### src/rtl/multi_digit_segment_driver.sv
// Time-multiplexed N-digit seven-segment driver with shadowed data, hex/BCD glyphs and leading-zero blanking.
// Latency: outputs registered one cycle behind the scan counters; load takes effect on the following edge.

module multi_digit_segment_driver #(
    parameter int NUM_DIGITS   = 4,
    parameter int REFRESH_DIV  = 1000,
    parameter int BLANK_CYCLES = 2,
    parameter bit ACTIVE_LOW   = 1'b0
) (
    input  logic                    clk,
    input  logic                    reset,
    input  logic [4*NUM_DIGITS-1:0] digits,
    input  logic [NUM_DIGITS-1:0]   dp,
    input  logic                    load,
    input  logic                    hex_mode,
    input  logic                    blank_lz,
    output logic [6:0]              seg,
    output logic                    dp_out,
    output logic [NUM_DIGITS-1:0]   an,
    output logic                    frame
);

    localparam int CNT_W = $clog2(REFRESH_DIV);
    localparam int IDX_W = (NUM_DIGITS > 1) ? $clog2(NUM_DIGITS) : 1;
    localparam logic [CNT_W-1:0] CNT_LAST  = CNT_W'(REFRESH_DIV - 1);
    localparam logic [CNT_W-1:0] CNT_BLANK = CNT_W'(BLANK_CYCLES);
    localparam logic [IDX_W-1:0] IDX_LAST  = IDX_W'(NUM_DIGITS - 1);

    logic [CNT_W-1:0]                 cnt_q, cnt_d;
    logic [IDX_W-1:0]                 idx_q, idx_d;
    logic [NUM_DIGITS-1:0][3:0]       sh_dig_q, sh_dig_d;
    logic [NUM_DIGITS-1:0]            sh_dp_q, sh_dp_d;
    logic [6:0]                       seg_q, seg_d;
    logic                             dp_q, dp_d;
    logic [NUM_DIGITS-1:0]            an_q, an_d;
    logic                             frame_q, frame_d;
    logic [NUM_DIGITS-1:0]            lz_blank;
    logic                             upper_zero;
    logic [3:0]                       cur_nib;

    function automatic logic [6:0] glyph(input logic [3:0] nib, input logic hex);
        logic [6:0] g;
        case (nib)
            4'h0: g = 7'h7E;
            4'h1: g = 7'h30;
            4'h2: g = 7'h6D;
            4'h3: g = 7'h79;
            4'h4: g = 7'h33;
            4'h5: g = 7'h5B;
            4'h6: g = 7'h5F;
            4'h7: g = 7'h70;
            4'h8: g = 7'h7F;
            4'h9: g = 7'h7B;
            4'hA: g = 7'h77;
            4'hB: g = 7'h1F;
            4'hC: g = 7'h4E;
            4'hD: g = 7'h3D;
            4'hE: g = 7'h4F;
            default: g = 7'h47;
        endcase
        // BCD mode shows a dash for anything that is not a decimal digit
        if (!hex && (nib > 4'd9)) begin
            g = 7'h01;
        end
        return g;
    endfunction

    // Walk down from the most significant digit; a digit blanks while everything above it is zero
    always_comb begin
        lz_blank   = '0;
        upper_zero = 1'b1;
        for (int i = NUM_DIGITS - 1; i > 0; i--) begin
            upper_zero  = upper_zero & (sh_dig_q[i] == 4'd0);
            lz_blank[i] = blank_lz & upper_zero;
        end
    end

    always_comb begin
        cnt_d    = cnt_q + CNT_W'(1);
        idx_d    = idx_q;
        sh_dig_d = sh_dig_q;
        sh_dp_d  = sh_dp_q;
        if (cnt_q == CNT_LAST) begin
            cnt_d = '0;
            idx_d = (idx_q == IDX_LAST) ? '0 : idx_q + IDX_W'(1);
        end
        if (load) begin
            sh_dig_d = digits;
            sh_dp_d  = dp;
        end

        cur_nib = sh_dig_q[idx_q];
        seg_d   = lz_blank[idx_q] ? 7'h00 : glyph(cur_nib, hex_mode);
        dp_d    = sh_dp_q[idx_q];
        for (int i = 0; i < NUM_DIGITS; i++) begin
            an_d[i] = (cnt_q >= CNT_BLANK) && (idx_q == IDX_W'(i));
        end
        frame_d = (cnt_q == CNT_LAST) && (idx_q == IDX_LAST);
    end

    always_ff @(posedge clk) begin
        if (reset) begin
            cnt_q    <= '0;
            idx_q    <= '0;
            sh_dig_q <= '0;
            sh_dp_q  <= '0;
            seg_q    <= '0;
            dp_q     <= 1'b0;
            an_q     <= '0;
            frame_q  <= 1'b0;
        end else begin
            cnt_q    <= cnt_d;
            idx_q    <= idx_d;
            sh_dig_q <= sh_dig_d;
            sh_dp_q  <= sh_dp_d;
            seg_q    <= seg_d;
            dp_q     <= dp_d;
            an_q     <= an_d;
            frame_q  <= frame_d;
        end
    end

    // Pin polarity is a pure inversion after all logic; frame is an internal strobe and stays active-high
    assign seg    = seg_q ^ {7{ACTIVE_LOW}};
    assign dp_out = dp_q ^ ACTIVE_LOW;
    assign an     = an_q ^ {NUM_DIGITS{ACTIVE_LOW}};
    assign frame  = frame_q;

endmodule

### config.mk
export PLATFORM = ihp-sg13g2
export DESIGN_NAME = multi_digit_segment_driver
export DESIGN_NICKNAME = d
export VERILOG_FILES = /design/src/rtl/multi_digit_segment_driver.sv
export SDC_FILE = /design/constraint.sdc
export NUM_CORES = 1
export LEC_CHECK = 0
export BUFFER_PORTS_ARGS = -buffer_cell sg13g2_buf_2
export CAP_MARGIN = 20
export CORE_ASPECT_RATIO = 1.2
export CORE_MARGIN = 25
export CORE_UTILIZATION = 34
export DETAILED_ROUTE_END_ITERATION = 12
export GPL_ROUTABILITY_DRIVEN = 0
export MAX_ROUTING_LAYER = Metal4
export PLACE_DENSITY = 0.65
export SETUP_SLACK_MARGIN = 0.02
export SKIP_CTS_REPAIR_TIMING = 1
export SLEW_MARGIN = 20
export SYNTH_ARGS = -nofsm -noshare
export SYNTH_HDL_FRONTEND = slang
export SYNTH_SLANG_ARGS = --single-unit
export TNS_END_PERCENT = 50
### constraint.sdc
create_clock -name clk -period 1.2 [get_ports clk]
set_input_delay 0.12 -clock clk [delete_from_list [all_inputs] [get_ports clk]]
set_output_delay 0.12 -clock clk [all_outputs]
set_load 0.1 [all_outputs]
Word-level counts from Yosys, hierarchy flattened
Memory sizes are Yosys's and may differ from the RTL's.
Cells that the tools add are included.
Word-level totals
  bits in writable memories: 0
  output and inout port bits: 13
  memories kept: 1
  flip-flop bits (word level): 45
  memory bits (read-only): 112
  logic and storage cells: 49
  bits in latches: 0
Operators by class
  divide/modulo/power cells: 0
  multiplexer cells: 8
  shift-type cells: 0
  equal/unequal tests: 4
  bitwise gates (word level): 5
  reduce and logical (&&, ||, !) cells: 14
  add/subtract/negate cells: 2
  multipliers: 0
  order comparisons: 3
Memories
  (name not given): words 16, bits a word 7, rd ports 1, clocked after Yosys merged registers in 0, write ports 0, RTL line 43  | case (nib)
Operators by type and width (count)
  $logic_not 4->1: 3
  $add 10x1->10 const B: 1
  $eq 10x10->1 const B: 1
  $ge 10x2->1 const B: 1
  $bmux 4 s2: 1
  $logic_and 1x1->1: 6
  $and 1x1->1: 5
  $bmux 1 s2: 2
  $eq 2x2->1 const B: 2
  $gt 4x4->1 const B: 1
  $mux 4: 1
  $reduce_or 2->1: 2
  $lt 2x3->1 const B: 1
  $mux 1: 3
  $reduce_or 3->1: 1
  $add 2x1->2 const B: 1
  $eq 2x1->1 const B: 1
  $logic_not 2->1: 1
  $mux 2: 1
  $logic_not 1->1: 1

Depth between registers and ports, before layout
Gate-level depths: netlist of the first run.
  depth after elaboration: 7
  gate-level depth with buffers: 8
  depth with buffers taken out: 5

Worst setup path before layout of the first run
OpenSTA, ideal clock, no wires.
  kind: register -> register
  start point: reg idx_q[0]
  end point: reg seg_q[3] (netlist: seg[3])
  required time: 1.079 ns
  data arrival time: 0.970 ns
  setup slack: 0.109 ns
  buffers on the path: 3
  cell stages (with the launch flop): 9
  path through: dfrbpq_1 > buf_8 > buf_16 > mux4_1 > buf_8 > xor2_1 > a22oi_1 > o21ai_1 > nor2_1
Between the ends
  word-level cells in the longest chain between the ends: 5
Ends and longest elaborated chain
  start: declaration: RTL line 30  | logic [IDX_W-1:0] idx_q, idx_d;
  start signal: assignment: RTL line 113  | idx_q <= idx_d;
  $bmux 4 s2: RTL line 92  | cur_nib = sh_dig_q[idx_q];
  $mux 4 (implied by the code): RTL line 92
  $gt 4x4->1: RTL line 62  | if (!hex && (nib > 4'd9)) begin
  $logic_and 1x1->1: RTL line 62
  $reduce_or 3->1 (no source line)
  end signal: assignment: RTL line 116  | seg_q <= seg_d;
  end: declaration: RTL line 33  | logic [6:0] seg_q, seg_d;
Parallel ways exist; a longest one is shown, timed or not. The select of a mux whose other input is x is not followed.
A chain may end at the register's enable or synchronous reset.

Final worst setup path of the first run
Ends and elaborated chain as after synthesis.

==> reports/summary.md, run 1 <==
The run gives 0.529 as the share of synthesized area occupied by flip-flops and latches. The via count of the first global-routing pass was 1797; the fraction of post-synthesis cell area in the top cell type by area was 0.529. Data arrives at the worst endpoint at 1290 ps. The post-synthesis sequential element count came out at 45. The placement-stage worst setup slack was -32.5 ps; the number of failing setup endpoints in the final timing report was 0. The H-tree generated during clock tree synthesis spans 3 levels. Setup repair after global routing could not meet its margin everywhere.

After the last flow step, the layout net total stands at 358. The worst setup path is launched from a flop. For the Metal4 wirelength from detailed routing, the log shows 82 µm. The die covers 25900 µm². The floorplan step set the die width to 151 µm. Internal power comes to 2.49 mW. The combinational group share of total power was 0.102; the detail-routed net length per standard cell was 20.3 µm.

The count of final hold-check violations is 0. The number of core rows is 31. Cell type contributing the most total cell area after synthesis: sg13g2_dfrbpq_1. The share of power burned in the clock network is 0.200.

For the remaining routing DRC violations, the log shows 0. The count of antenna-violating nets left after detailed routing was 0. Via density per instance: 5.33. The run gives 0.354 as the starting utilization of the core area.

The tools report the area taken by flip-flops and latches as 2210 µm². From synthesis to final layout, the design area changed by 18.6%. The wire-length estimate of the detail-placed layout is 5.34 mm. Post-layout minimum cycle time: 1180 ps. In this run the worst path has a maximum fanout of 5.

In this run the power spent charging and discharging nets is 0.550 mW. After synthesis, the netlist uses 30 different library cells. Entering global routing, the biggest net connects 9 pins. The worst register-to-register path ends at seg[3]$_SDFF_PP0_. The critical register-to-register path startpoint is idx_q[0]$_SDFFE_PP0P_. The TritonCTS sink count is 45. For the reg-to-reg setup timing slack, the log shows 20 ps. Category of the worst setup path capture point: a flop. The initial antenna violation count was 0; the headroom to the max-slew limit was 0.907. The mapped netlist covers 4160 µm². The worst-case reg-to-reg path depth came out at 6. By area the synthesized netlist is led by sg13g2_dfrbpq_1 53%, sg13g2_a21oi_1 5.4%, sg13g2_nand2_1 5.1%, sg13g2_nand2b_1 4.8%, sg13g2_mux4_1 4.6%. The max-fanout violation count came out at 0. 38 I/O pins were placed. The tools report the number of warning messages in the yosys log as 1. Counting the fill cells in the layout gives 741. The tools report the minimum setup slack in the final design as 22.5 ps. The setup path with the least slack is of type reg2reg. Based on the critical path, the design can be clocked at up to 0.849 GHz.

The clock skew came out at 3.28 ps. The detailed router finished its first iteration with 52 violations. The maximum number of buffers from clock root to sink is 2.

Origin of the worst setup path: idx_q[0]$_SDFFE_PP0P_. In this run, CTS created clock tree buffers numbering 9. The global-route usage over all layers is 0.0524. From bottom edge to top edge, the die measures 171 µm. Summed over all cells, the static leakage comes to 443 nW. Summed over all nets, wire length on Metal3 after detailed routing comes to 2.99 mm. After detailed routing, the wire length on Metal2 is 3.72 mm.

The first global-routing pass estimated 10.7 mm of wire. The region available for standard cell placement spans 11800 µm². For the final routed database, the setup TNS stands at 0 ps. The tools report the root buffer cell as sg13g2_buf_4.

At the worst endpoint, the required time is 1310 ps. Summing all placed instances gives a cell area of 4720 µm². The proportion of power drawn by flip-flops and latches was 0.697. After detailed placement, the design holds a cell count of 315.

The tools report the final-report max-slew violation count as 0. For the summed area of non-filler cells in the final layout, the log shows 4940 µm². In this run the power density over the cells is 617 nW/µm². The multi-input gate area in the final layout came out at 1670 µm². Path type of the worst min-delay path: in2reg.

The switching portion of total power came out at 0.181. Aggregate routed wire length: 6.79 mm. The number of antenna diodes in the final layout is 0. The fraction of the cycle the final worst path needs came out at 0.981. TritonCTS built the clock tree. The total congestion overflow after global routing is 0, and the transition time of the tightest slew-check pin is 233 ps. After clock tree synthesis, the clock-pin slew on the worst setup and hold paths is 40 ps. The clock reaches the later pin of the worst-skew pair after 230 ps.

The quantity of I/O buffers inserted on ports was 37. The flow ran to the end, and the final reports show no timing, DRC or antenna violations. Across the run, the number of max-cap violations was 0.

Following the worst setup path forward leads to its endpoint at seg[3]$_SDFF_PP0_. The number of instances in the synthesized netlist is 231. The count of cells in the finished layout, fillers not included, comes to 334. The fraction of layout instances using a drive strength above 1 is 0.171, and the synthesized area per cell is 18.0 µm². The total iterations of the first detailed-routing run came out at 4. The run gives 1781 as the total number of vias. Across the placement rows, the number of tap cells is 0. The worst-case IR drop observed on VDD is 3590 µV.
[routing by layer]
layer | GRT usage | part of all wire | vias up
Metal5 | - | 0 | -
Metal4 | 0 | 0.012 | 0
Metal3 | 0.0597 | 0.44 | 27
Metal2 | 0.0955 | 0.55 | 776
Metal1 | - | - | 978
[placed cells by master, fill, tap and decap left out, types with 8 or more instances in the layout]
cell             netlist  routed
sg13g2_tiehi           1      45
sg13g2_nor2_1         21      20
sg13g2_buf_2           0      40
sg13g2_nand2_1        29      29
sg13g2_inv_1           5       8
sg13g2_buf_4           2      10
sg13g2_buf_1           8      21
sg13g2_a21oi_1        25      25
sg13g2_dfrbpq_1       45      44
sg13g2_nand2b_1       22      22
[power groups by stage]
stage               Sequential [mW]  Combinational [mW]  Clock, mW
global route                   2.13               0.340      0.696
CTS                            2.12               0.302      0.634
finish                         2.12               0.311      0.610
detailed placement             2.15               0.302          0
global placement               2.15               0.299          0
floorplan                      2.23               0.150          0
[worst max-delay path, cell delays in order, from the launching register on]
cell	delay, ps
sg13g2_dfrbpq_2	250
sg13g2_mux4_1	330
sg13g2_buf_2	130
sg13g2_or2_2	140
sg13g2_a22oi_1	90
sg13g2_o21ai_1	70
sg13g2_nor2_1	50
[registers in the layout (all words and copies together) (netlist names)]
register / flops
cnt_q: 10
sh_dig_q: 16
an: 4
frame: 1
idx_q: 2
sh_dp_q: 4
seg: 7
dp_out: 1
[cells in the mapped netlist]
| cell | instances |
|---|---|
| sg13g2_a21o_1 | 2 |
| sg13g2_a21oi_1 | 25 |
| sg13g2_a221oi_1 | 3 |
| sg13g2_a22oi_1 | 5 |
| sg13g2_and2_1 | 2 |
| sg13g2_and3_1 | 1 |
| sg13g2_and4_1 | 1 |
| sg13g2_buf_1 | 8 |
| sg13g2_buf_16 | 1 |
| sg13g2_buf_4 | 2 |
| sg13g2_buf_8 | 5 |
| sg13g2_dfrbpq_1 | 45 |
| sg13g2_inv_1 | 5 |
| sg13g2_inv_2 | 1 |
| sg13g2_mux4_1 | 5 |
| sg13g2_nand2_1 | 29 |
| sg13g2_nand2b_1 | 22 |
| sg13g2_nand3_1 | 6 |
| sg13g2_nand3b_1 | 1 |
| sg13g2_nand4_1 | 1 |
| sg13g2_nor2_1 | 21 |
| sg13g2_nor2b_1 | 3 |
| sg13g2_nor3_1 | 4 |
| sg13g2_nor4_1 | 6 |
| sg13g2_o21ai_1 | 7 |
| sg13g2_or2_1 | 3 |
| sg13g2_or2_2 | 3 |
| sg13g2_tiehi | 1 |
| sg13g2_xnor2_1 | 6 |
| sg13g2_xor2_1 | 7 |
[logic make-up after synthesis]
family                    Yosys count  synth area share
buffers and inverters              22            0.0684
DFF                                45             0.529
xor gates and xnor gates           13            0.0453
other                               1           0.00174
muxes                               5            0.0458
and+or+nand+nor                   103             0.210
AOI/OAI and AO/OA                  42            0.0993
[worst min-delay path by stage]
stage,start,end,slack [ps],depth (start not counted)
after floorplan,hex_mode,seg[6]$_SDFF_PP0_,230,2
after global placement,sh_dp_q[0]$_SDFFE_PP0P_,sh_dp_q[0]$_SDFFE_PP0P_,290,2
after detailed placement,sh_dp_q[0]$_SDFFE_PP0P_,sh_dp_q[0]$_SDFFE_PP0P_,300,2
after CTS,dp[0],sh_dp_q[0]$_SDFFE_PP0P_,50,3
after global routing,digits[2],sh_dig_q[2]$_SDFFE_PP0P_,40,3
final,digits[2],sh_dig_q[2]$_SDFFE_PP0P_,60,3
[per-stage QoR]
stage	total power, mW	hold WS, ps	util
4_1_cts	3.06	54.1	0.414
3_3_place_gp	2.45	295	0.401
3_5_place_dp	2.45	298	0.401
2_1_floorplan	2.38	226	-
5_1_grt	3.16	40.9	0.420
6_report	3.04	62.8	0.420
[layout make-up]
class,count,share of cell area
clock buffers,9,0.0265
clock inverters,3,0.00331
inverters,6,0.00698
multi-input cells,163,0.338
flip-flops and latches,45,0.447
tie cells,45,0.0661
repair buffers,63,0.112
Power figures use the tool's default switching activity.
==> inputs of run 2 (changes only) <==
- HOLD_SLACK_MARGIN: not set -> 0.12
==> reports/summary.md, run 2 (synthesized netlist as in run 1, its figures left out) <==
The H-tree generated during clock tree synthesis spans 3 levels. The clock net in this run drives a total of 45 sinks. From synthesis to final layout, the design area changed by 28.4%. For the finished layout, the period the worst path requires is 1180 ps.

Across the whole layout, storage elements account for 2210 µm². In the detailed route, the total length drawn on Metal3 is 2.96 mm. The number of core rows was 31; the quantity of I/O buffers inserted on ports was 37. The tools report the critical register-to-register path startpoint as idx_q[0]$_SDFFE_PP0P_.

The run finished with clean final reports. Reg-to-reg setup timing slack: 20 ps. The routed layout has 1851 vias.

After detailed routing, the average wire length per cell comes to 19.3 µm. Derived from the worst setup path, the maximum achievable clock frequency is 0.850 GHz. More flip-flops sit in one register than any other, and that register is sh_dig_q. Leaving out fill and tap cells, the most frequent cell in the layout is sg13g2_tiehi. In this run the cell area measured after placement is 4720 µm². The die span in y is 171 µm, and the die span in x is 151 µm.

The tools report the total I/O pin count as 38. The tools report the tap cell instance count as 0. STA puts the critical path data required time at 1310 ps. Via density per instance: 5.16.

The region available for standard cell placement spans 11800 µm². The first-pass GRT wire length is 10.7 mm, and the peak fanout along the critical path is 5. The endpoint arrival time on the critical path was 1280 ps; the Metal4 wirelength from detailed routing was 106 µm. The via count of the first global-routing pass came out at 1797.

For the worst flop-to-flop path, the logic depth is 6. The tools report the number of violations of the max-capacitance limit as 0. Startpoint type of the worst setup path: a flop.

After the last flow step, the layout net total stands at 383. Clock-pin slew was measured on the worst setup and hold paths at 40 ps. Number of clock buffers inserted by TritonCTS: 9.

The tools report the category of the worst setup path capture point as a flop. The number of antenna diodes in the final layout is 0. TritonCTS built the clock tree. The critical path starts at idx_q[0]$_SDFFE_PP0P_. Setup violations remaining at the end of the flow were counted as 0. The first routing iteration left 56 violations. The endpoint identified for the worst register-to-register timing path is seg[3]$_SDFF_PP0_. The run gives 0 as the initial antenna violation count.

The count of nets left with antenna violations once routing finished came out at 0. The filler cells instantiated in the layout total 707. The tools report the remaining routing DRC violations as 0. The detailed router put a total of 3.86 mm of wire on Metal2.

The full die area was 25900 µm²; the final-report max-slew violation count was 0. The global-route usage over all layers is 0.0524. For the worst-skew pair, the clock arrives at the later sink with an insertion delay of 230 ps. The tools report the max-fanout violation count as 0. In this run the worst setup path terminates at seg[3]$_SDFF_PP0_. The transition time of the tightest slew-check pin is 228 ps. The finished layout holds 359 standard cells, fillers aside.

Across the VDD grid, the largest voltage drop is 3490 µV. Multi-input gate area in the final layout: 1670 µm². After legalization and detailed placement, the total HPWL measured 5.34 mm. The tree is rooted in a sg13g2_buf_4.

The aggregate routed wire length is 6.93 mm, and the summed area of non-filler cells in the final layout is 5350 µm². For this design the ratio of total power to cell area is 578 nW/µm². The library cells used most frequently in the layout, excluding fill and tap cells, are 45 x sg13g2_tiehi, 44 x sg13g2_dfrbpq_1, 40 x sg13g2_buf_2.

The setup TNS after final layout was 0 ps. The headroom to the max-slew limit is 0.909. The number of placed instances with taps included came out at 315. The fraction of layout instances using a drive strength above 1 works out to 0.159. The type of the worst setup path is reg2reg. The number of flip-flops under the largest register name was 16. The path type of the worst min-delay path was in2reg. The starting utilization of the core area came out at 0.354. For the pin count of the biggest net entering global routing, the log shows 9. Count of final hold-check violations: 0.

Setup repair after global routing could not meet its margin everywhere. For this run, the detailed router's first-pass iteration total came to 4. For the total congestion overflow after global routing, the log shows 0. The fraction of the cycle the final worst path needs was 0.980; the maximum number of buffers from clock root to sink was 2. The leakage component of the power came out at 427 nW. Between clock sinks in the finished design, the worst skew comes to 3.29 ps.
==> run 2: changes by cell type in the layout (fill, tap and decap cells not counted) <==
cell                  delta
sg13g2_dlygate4sd3_1    +25
==> run 2: worst max-delay path, stage by stage (launching register included) <==
cell and delay [ps]:
sg13g2_dfrbpq_2 250, sg13g2_mux4_1 330, sg13g2_buf_2 130, sg13g2_or2_2 140
sg13g2_a22oi_1 90, sg13g2_o21ai_1 70, sg13g2_nor2_1 50
==> run 2: cell type report <==
type,count,area share
clock buffers,9,0.0244
clock inverters,3,0.00305
tie cells,45,0.0611
flip-flops and latches,45,0.413
multi-input cells,163,0.313
repair buffers,88,0.180
inverters,6,0.00645
==> run 2: how the worst min path moves through the flow <==
stage,depth (start not counted),from,endpoint,slack (ps)
final,3,load,sh_dig_q[0]$_SDFFE_PP0P_,150
after global routing,3,load,sh_dig_q[12]$_SDFFE_PP0P_,140
after CTS,3,dp[0],sh_dp_q[0]$_SDFFE_PP0P_,50
after detailed placement,2,sh_dp_q[0]$_SDFFE_PP0P_,sh_dp_q[0]$_SDFFE_PP0P_,300
after global placement,2,sh_dp_q[0]$_SDFFE_PP0P_,sh_dp_q[0]$_SDFFE_PP0P_,290
after floorplan,2,hex_mode,seg[6]$_SDFF_PP0_,230
==> run 2: layer usage <==
| metal | global-route usage | vias to the layer above | part of all wire |
|---|---|---|---|
| Metal1 | - | 1028 | - |
| Metal4 | 0 | 0 | 0.015 |
| Metal5 | - | - | 0 |
| Metal2 | 0.0955 | 798 | 0.56 |
| Metal3 | 0.0597 | 25 | 0.43 |
==> run 2: through the flow <==
stage | total power, mW | util | hold WS [ps] | setup slack [ps]
6_report | 3.09 | 0.455 | 153 | 24.1
5_1_grt | 3.21 | 0.455 | 136 | -41.3
4_1_cts | 3.06 | 0.414 | 54.1 | -41.5
3_5_place_dp | 2.45 | 0.401 | 298 | -32.5
3_3_place_gp | 2.45 | 0.401 | 295 | 3.19
2_1_floorplan | 2.38 | - | 226 | 109
==> run 2: power by group <==
| part | internal [mW] | switching, mW | total (mW) |
|---|---|---|---|
| Clock | 0.283 | 0.323 | 0.606 |
| Sequential | 2.10 | 0.0252 | 2.12 |
| Combinational | 0.157 | 0.203 | 0.360 |
==> inputs of run 3 (changes only) <==
- CTS_BUF_LIST: not set -> sg13g2_buf_8
- GPL_TIMING_DRIVEN: not set -> 0
==> reports/summary.md, run 3 (synthesized netlist as in run 1, its figures left out) <==
Across the routed clock network, the largest skew measured is 1.79 ps. The combinational group share of total power came out at 0.101. Number of H-tree levels: 3. The global-route usage over all layers was 0.0554; the tap cell instance count was 0. Of all nets on the critical path, the largest fanout is 8. The most prevalent standard cell on the critical path is sg13g2_buf_16. Entering global routing, the biggest net connects 9 pins.

The detail route stage leaves a number of antenna-violating nets equal to 0. The endpoint identified for the worst register-to-register timing path is seg[3]$_SDFF_PP0_. The clock transition at the registers of the reported paths is 30 ps, and the minimum setup slack in the final design is -75.3 ps. The run gives 0 as the remaining routing DRC violations. The logs give 0 for the final-report max-slew violation count and 5.71 mm for the placed wire-length estimate. The floorplan step defined a die boundary enclosing 25900 µm².

The proportion of power drawn by flip-flops and latches is 0.628. In this run the tool buffered the top-level ports with 36 buffer cells. The run gives 0 as the number of violations of the max-capacitance limit. The number of failing setup endpoints in the final timing report is 6, and the placeable core region is 11800 µm².

The type of the worst setup path is reg2reg. Traced cell by cell, the critical path runs through buf_8, buf_16, buf_16, mux4_1, buf_8, buf_16, xor2_1, a22oi_1, o21ai_1, nor2_1. The tools report the leakage component of the power as 426 nW.

The floorplan has 31 rows. sh_dig_q holds more flip-flops than any other register. The share of power burned in the clock network was 0.271; the number of flip-flops under the largest register name was 16. On the final layout, the worst hold slack is 126 ps.

The first global-routing pass estimated 11.3 mm of wire. At the worst endpoint, the arrival time is 1320 ps. For this block, the initial DRC count from the detailed router was 82. The count of final hold-check violations came out at 0.

Measured in cells, the most critical reg-to-reg path has a length of 10. The tools report the post-route core utilization as 0.462. For this run, the detailed router's first-pass iteration total came to 4.

The cell with the largest stage delay on the worst path was sg13g2_mux4_1. The number of antenna diodes in the final layout is 0. The logs give 7.39 mm for the aggregate routed wire length and 0 for the initial antenna violation count. The library cells used most frequently in the layout, excluding fill and tap cells, are 45 x sg13g2_dfrbpq_1, 45 x sg13g2_tiehi, 39 x sg13g2_buf_2.

In this run the vertical extent of the chip is 171 µm. The layout overhead on the synthesized area is 30.3%. At the pin with the least slew margin, the transition time is 216 ps. The internal power is 2.80 mW, and the TritonCTS sink count is 45. The run finished, with violations left. The max-fanout violation count is 0, and the number of clock buffers inserted by TritonCTS is 9. Adding up every negative setup slack in the final design gives -246 ps. The startpoint type of the worst setup path is a flop.

The later pin in the worst-skew pair is clocked with a latency of 170 ps. Fraction of the cycle the final worst path needs: 1.06. Counting along the longest clock path gives a buffer depth of 2.

Number of instances on the worst hold path: 3. 38 I/O pins were placed. TritonCTS built the clock tree.

Using the TritonRoute via totals, the vias-per-cell ratio works out to 5.12. Fraction of layout instances using a drive strength above 1: 0.201. The tools report the critical register-to-register path startpoint as idx_q[0]$_SDFFE_PP0P_. Together, buffers and inverters on the worst path number 5. Detail-routed net length per standard cell: 21.2 µm. The tools report the endpoint required time on the critical path as 1250 ps. The switching portion of total power came out at 0.174. The tools report the hold path startpoint as digits[1]. At the end of the flow, the number of nets in the layout was 373. The logs give 349 for the final non-filler cell total and 0.914 for the headroom to the max-slew limit. Global routing finished with a remaining overflow of 0. Reg-to-reg setup timing slack: -80 ps.

The final reports fail on setup timing. Via count of the first global-routing pass: 1866. Setup repair after global routing could not meet its margin everywhere.

The tree is rooted in a sg13g2_buf_8. The tools report the destination of the worst hold path as sh_dig_q[1]$_SDFFE_PP0P_. In this design, the stage delay of the slowest critical-path cell is 260 ps.

Based on the critical path, the design can be clocked at up to 0.784 GHz. The number of placed instances with taps included is 324, and the switching component of the power is 0.591 mW. The run gives 6690 µV as the maximum resistive drop on vdd. Cell type group with the largest total delay on the critical path: buffers and inverters. The starting utilization of the core area was 0.354. The path type of the worst min-delay path was in2reg. Dividing total power by cell area gives a power density of 625 nW/µm². The final route contains 1787 vias. The worst setup path is captured at a flop. In this run the horizontal extent of the chip is 151 µm.

Post-layout minimum cycle time: 1280 ps.
==> run 3: cell types whose count changed in the layout (fill, tap and decap cells not counted), moves of 3 or more <==
cell / change
sg13g2_buf_4: -7
sg13g2_dlygate4sd3_1: -21
sg13g2_buf_8: +16
sg13g2_buf_16: +3
==> run 3: worst reg2reg max path: stages, from the launching register on <==
cell and delay (ps):
sg13g2_dfrbpq_1 180, sg13g2_buf_8 90, sg13g2_buf_16 70, sg13g2_buf_16 60, sg13g2_mux4_1 260, sg13g2_buf_8 110
sg13g2_buf_16 70, sg13g2_xor2_1 90, sg13g2_a22oi_1 90, sg13g2_o21ai_1 60, sg13g2_nor2_1 60
==> run 3: stage by stage <==
| step | total power, mW | cell area, µm² | setup slack (ps) |
|---|---|---|---|
| floorplan | 2.38 | 4480 | 109 |
| CTS | 3.41 | 5130 | -432 |
| detailed placement | 2.47 | 4900 | -422 |
| finish | 3.39 | 5430 | -75.3 |
| global placement | 2.45 | 4810 | 24.7 |
| global route | 3.53 | 5430 | -127 |
==> run 3: power by group through the flow <==
stage,logic (mW),clock network [mW],registers [mW]
6_report,0.343,0.920,2.13
5_1_grt,0.373,1.02,2.13
4_1_cts,0.319,0.962,2.13
3_5_place_dp,0.318,0,2.15
3_3_place_gp,0.305,0,2.15
2_1_floorplan,0.150,0,2.23
==> run 3: worst max-delay path by stage <==
| stage | startpoint | to | slack, ps | depth (start not counted) |
|---|---|---|---|---|
| floorplan | idx_q[0]$_SDFFE_PP0P_ | seg[3]$_SDFF_PP0_ | 110 | 8 |
| finish | idx_q[0]$_SDFFE_PP0P_ | seg[3]$_SDFF_PP0_ | -80 | 10 |
| global route | idx_q[0]$_SDFFE_PP0P_ | seg[3]$_SDFF_PP0_ | -130 | 10 |
| detailed placement | idx_q[0]$_SDFFE_PP0P_ | seg[3]$_SDFF_PP0_ | -420 | 10 |
| CTS | idx_q[0]$_SDFFE_PP0P_ | seg[3]$_SDFF_PP0_ | -430 | 10 |
| global placement | idx_q[0]$_SDFFE_PP0P_ | seg[1]$_SDFF_PP0_ | 20 | 7 |
==> run 3: metal layers <==
| metal | GRT usage | up-vias | wire length (µm) |
|---|---|---|---|
| Metal5 | - | - | 0 |
| Metal1 | - | 1015 | - |
| Metal3 | 0.0610 | 19 | 3110 |
| Metal2 | 0.103 | 753 | 4220 |
| Metal4 | 0 | 0 | 65 |
==> run 3: area by class of cell <==
cell class | count | area (µm²)
tie cells | 45 | 327
repair buffers | 62 | 689
clock buffers | 9 | 212
fillers | 716 | 6330
plain buffers | 16 | 250
clock inverters | 3 | 16.3
inverters | 6 | 38.1
flip-flops and latches | 45 | 2200
multi-input cells | 163 | 1690
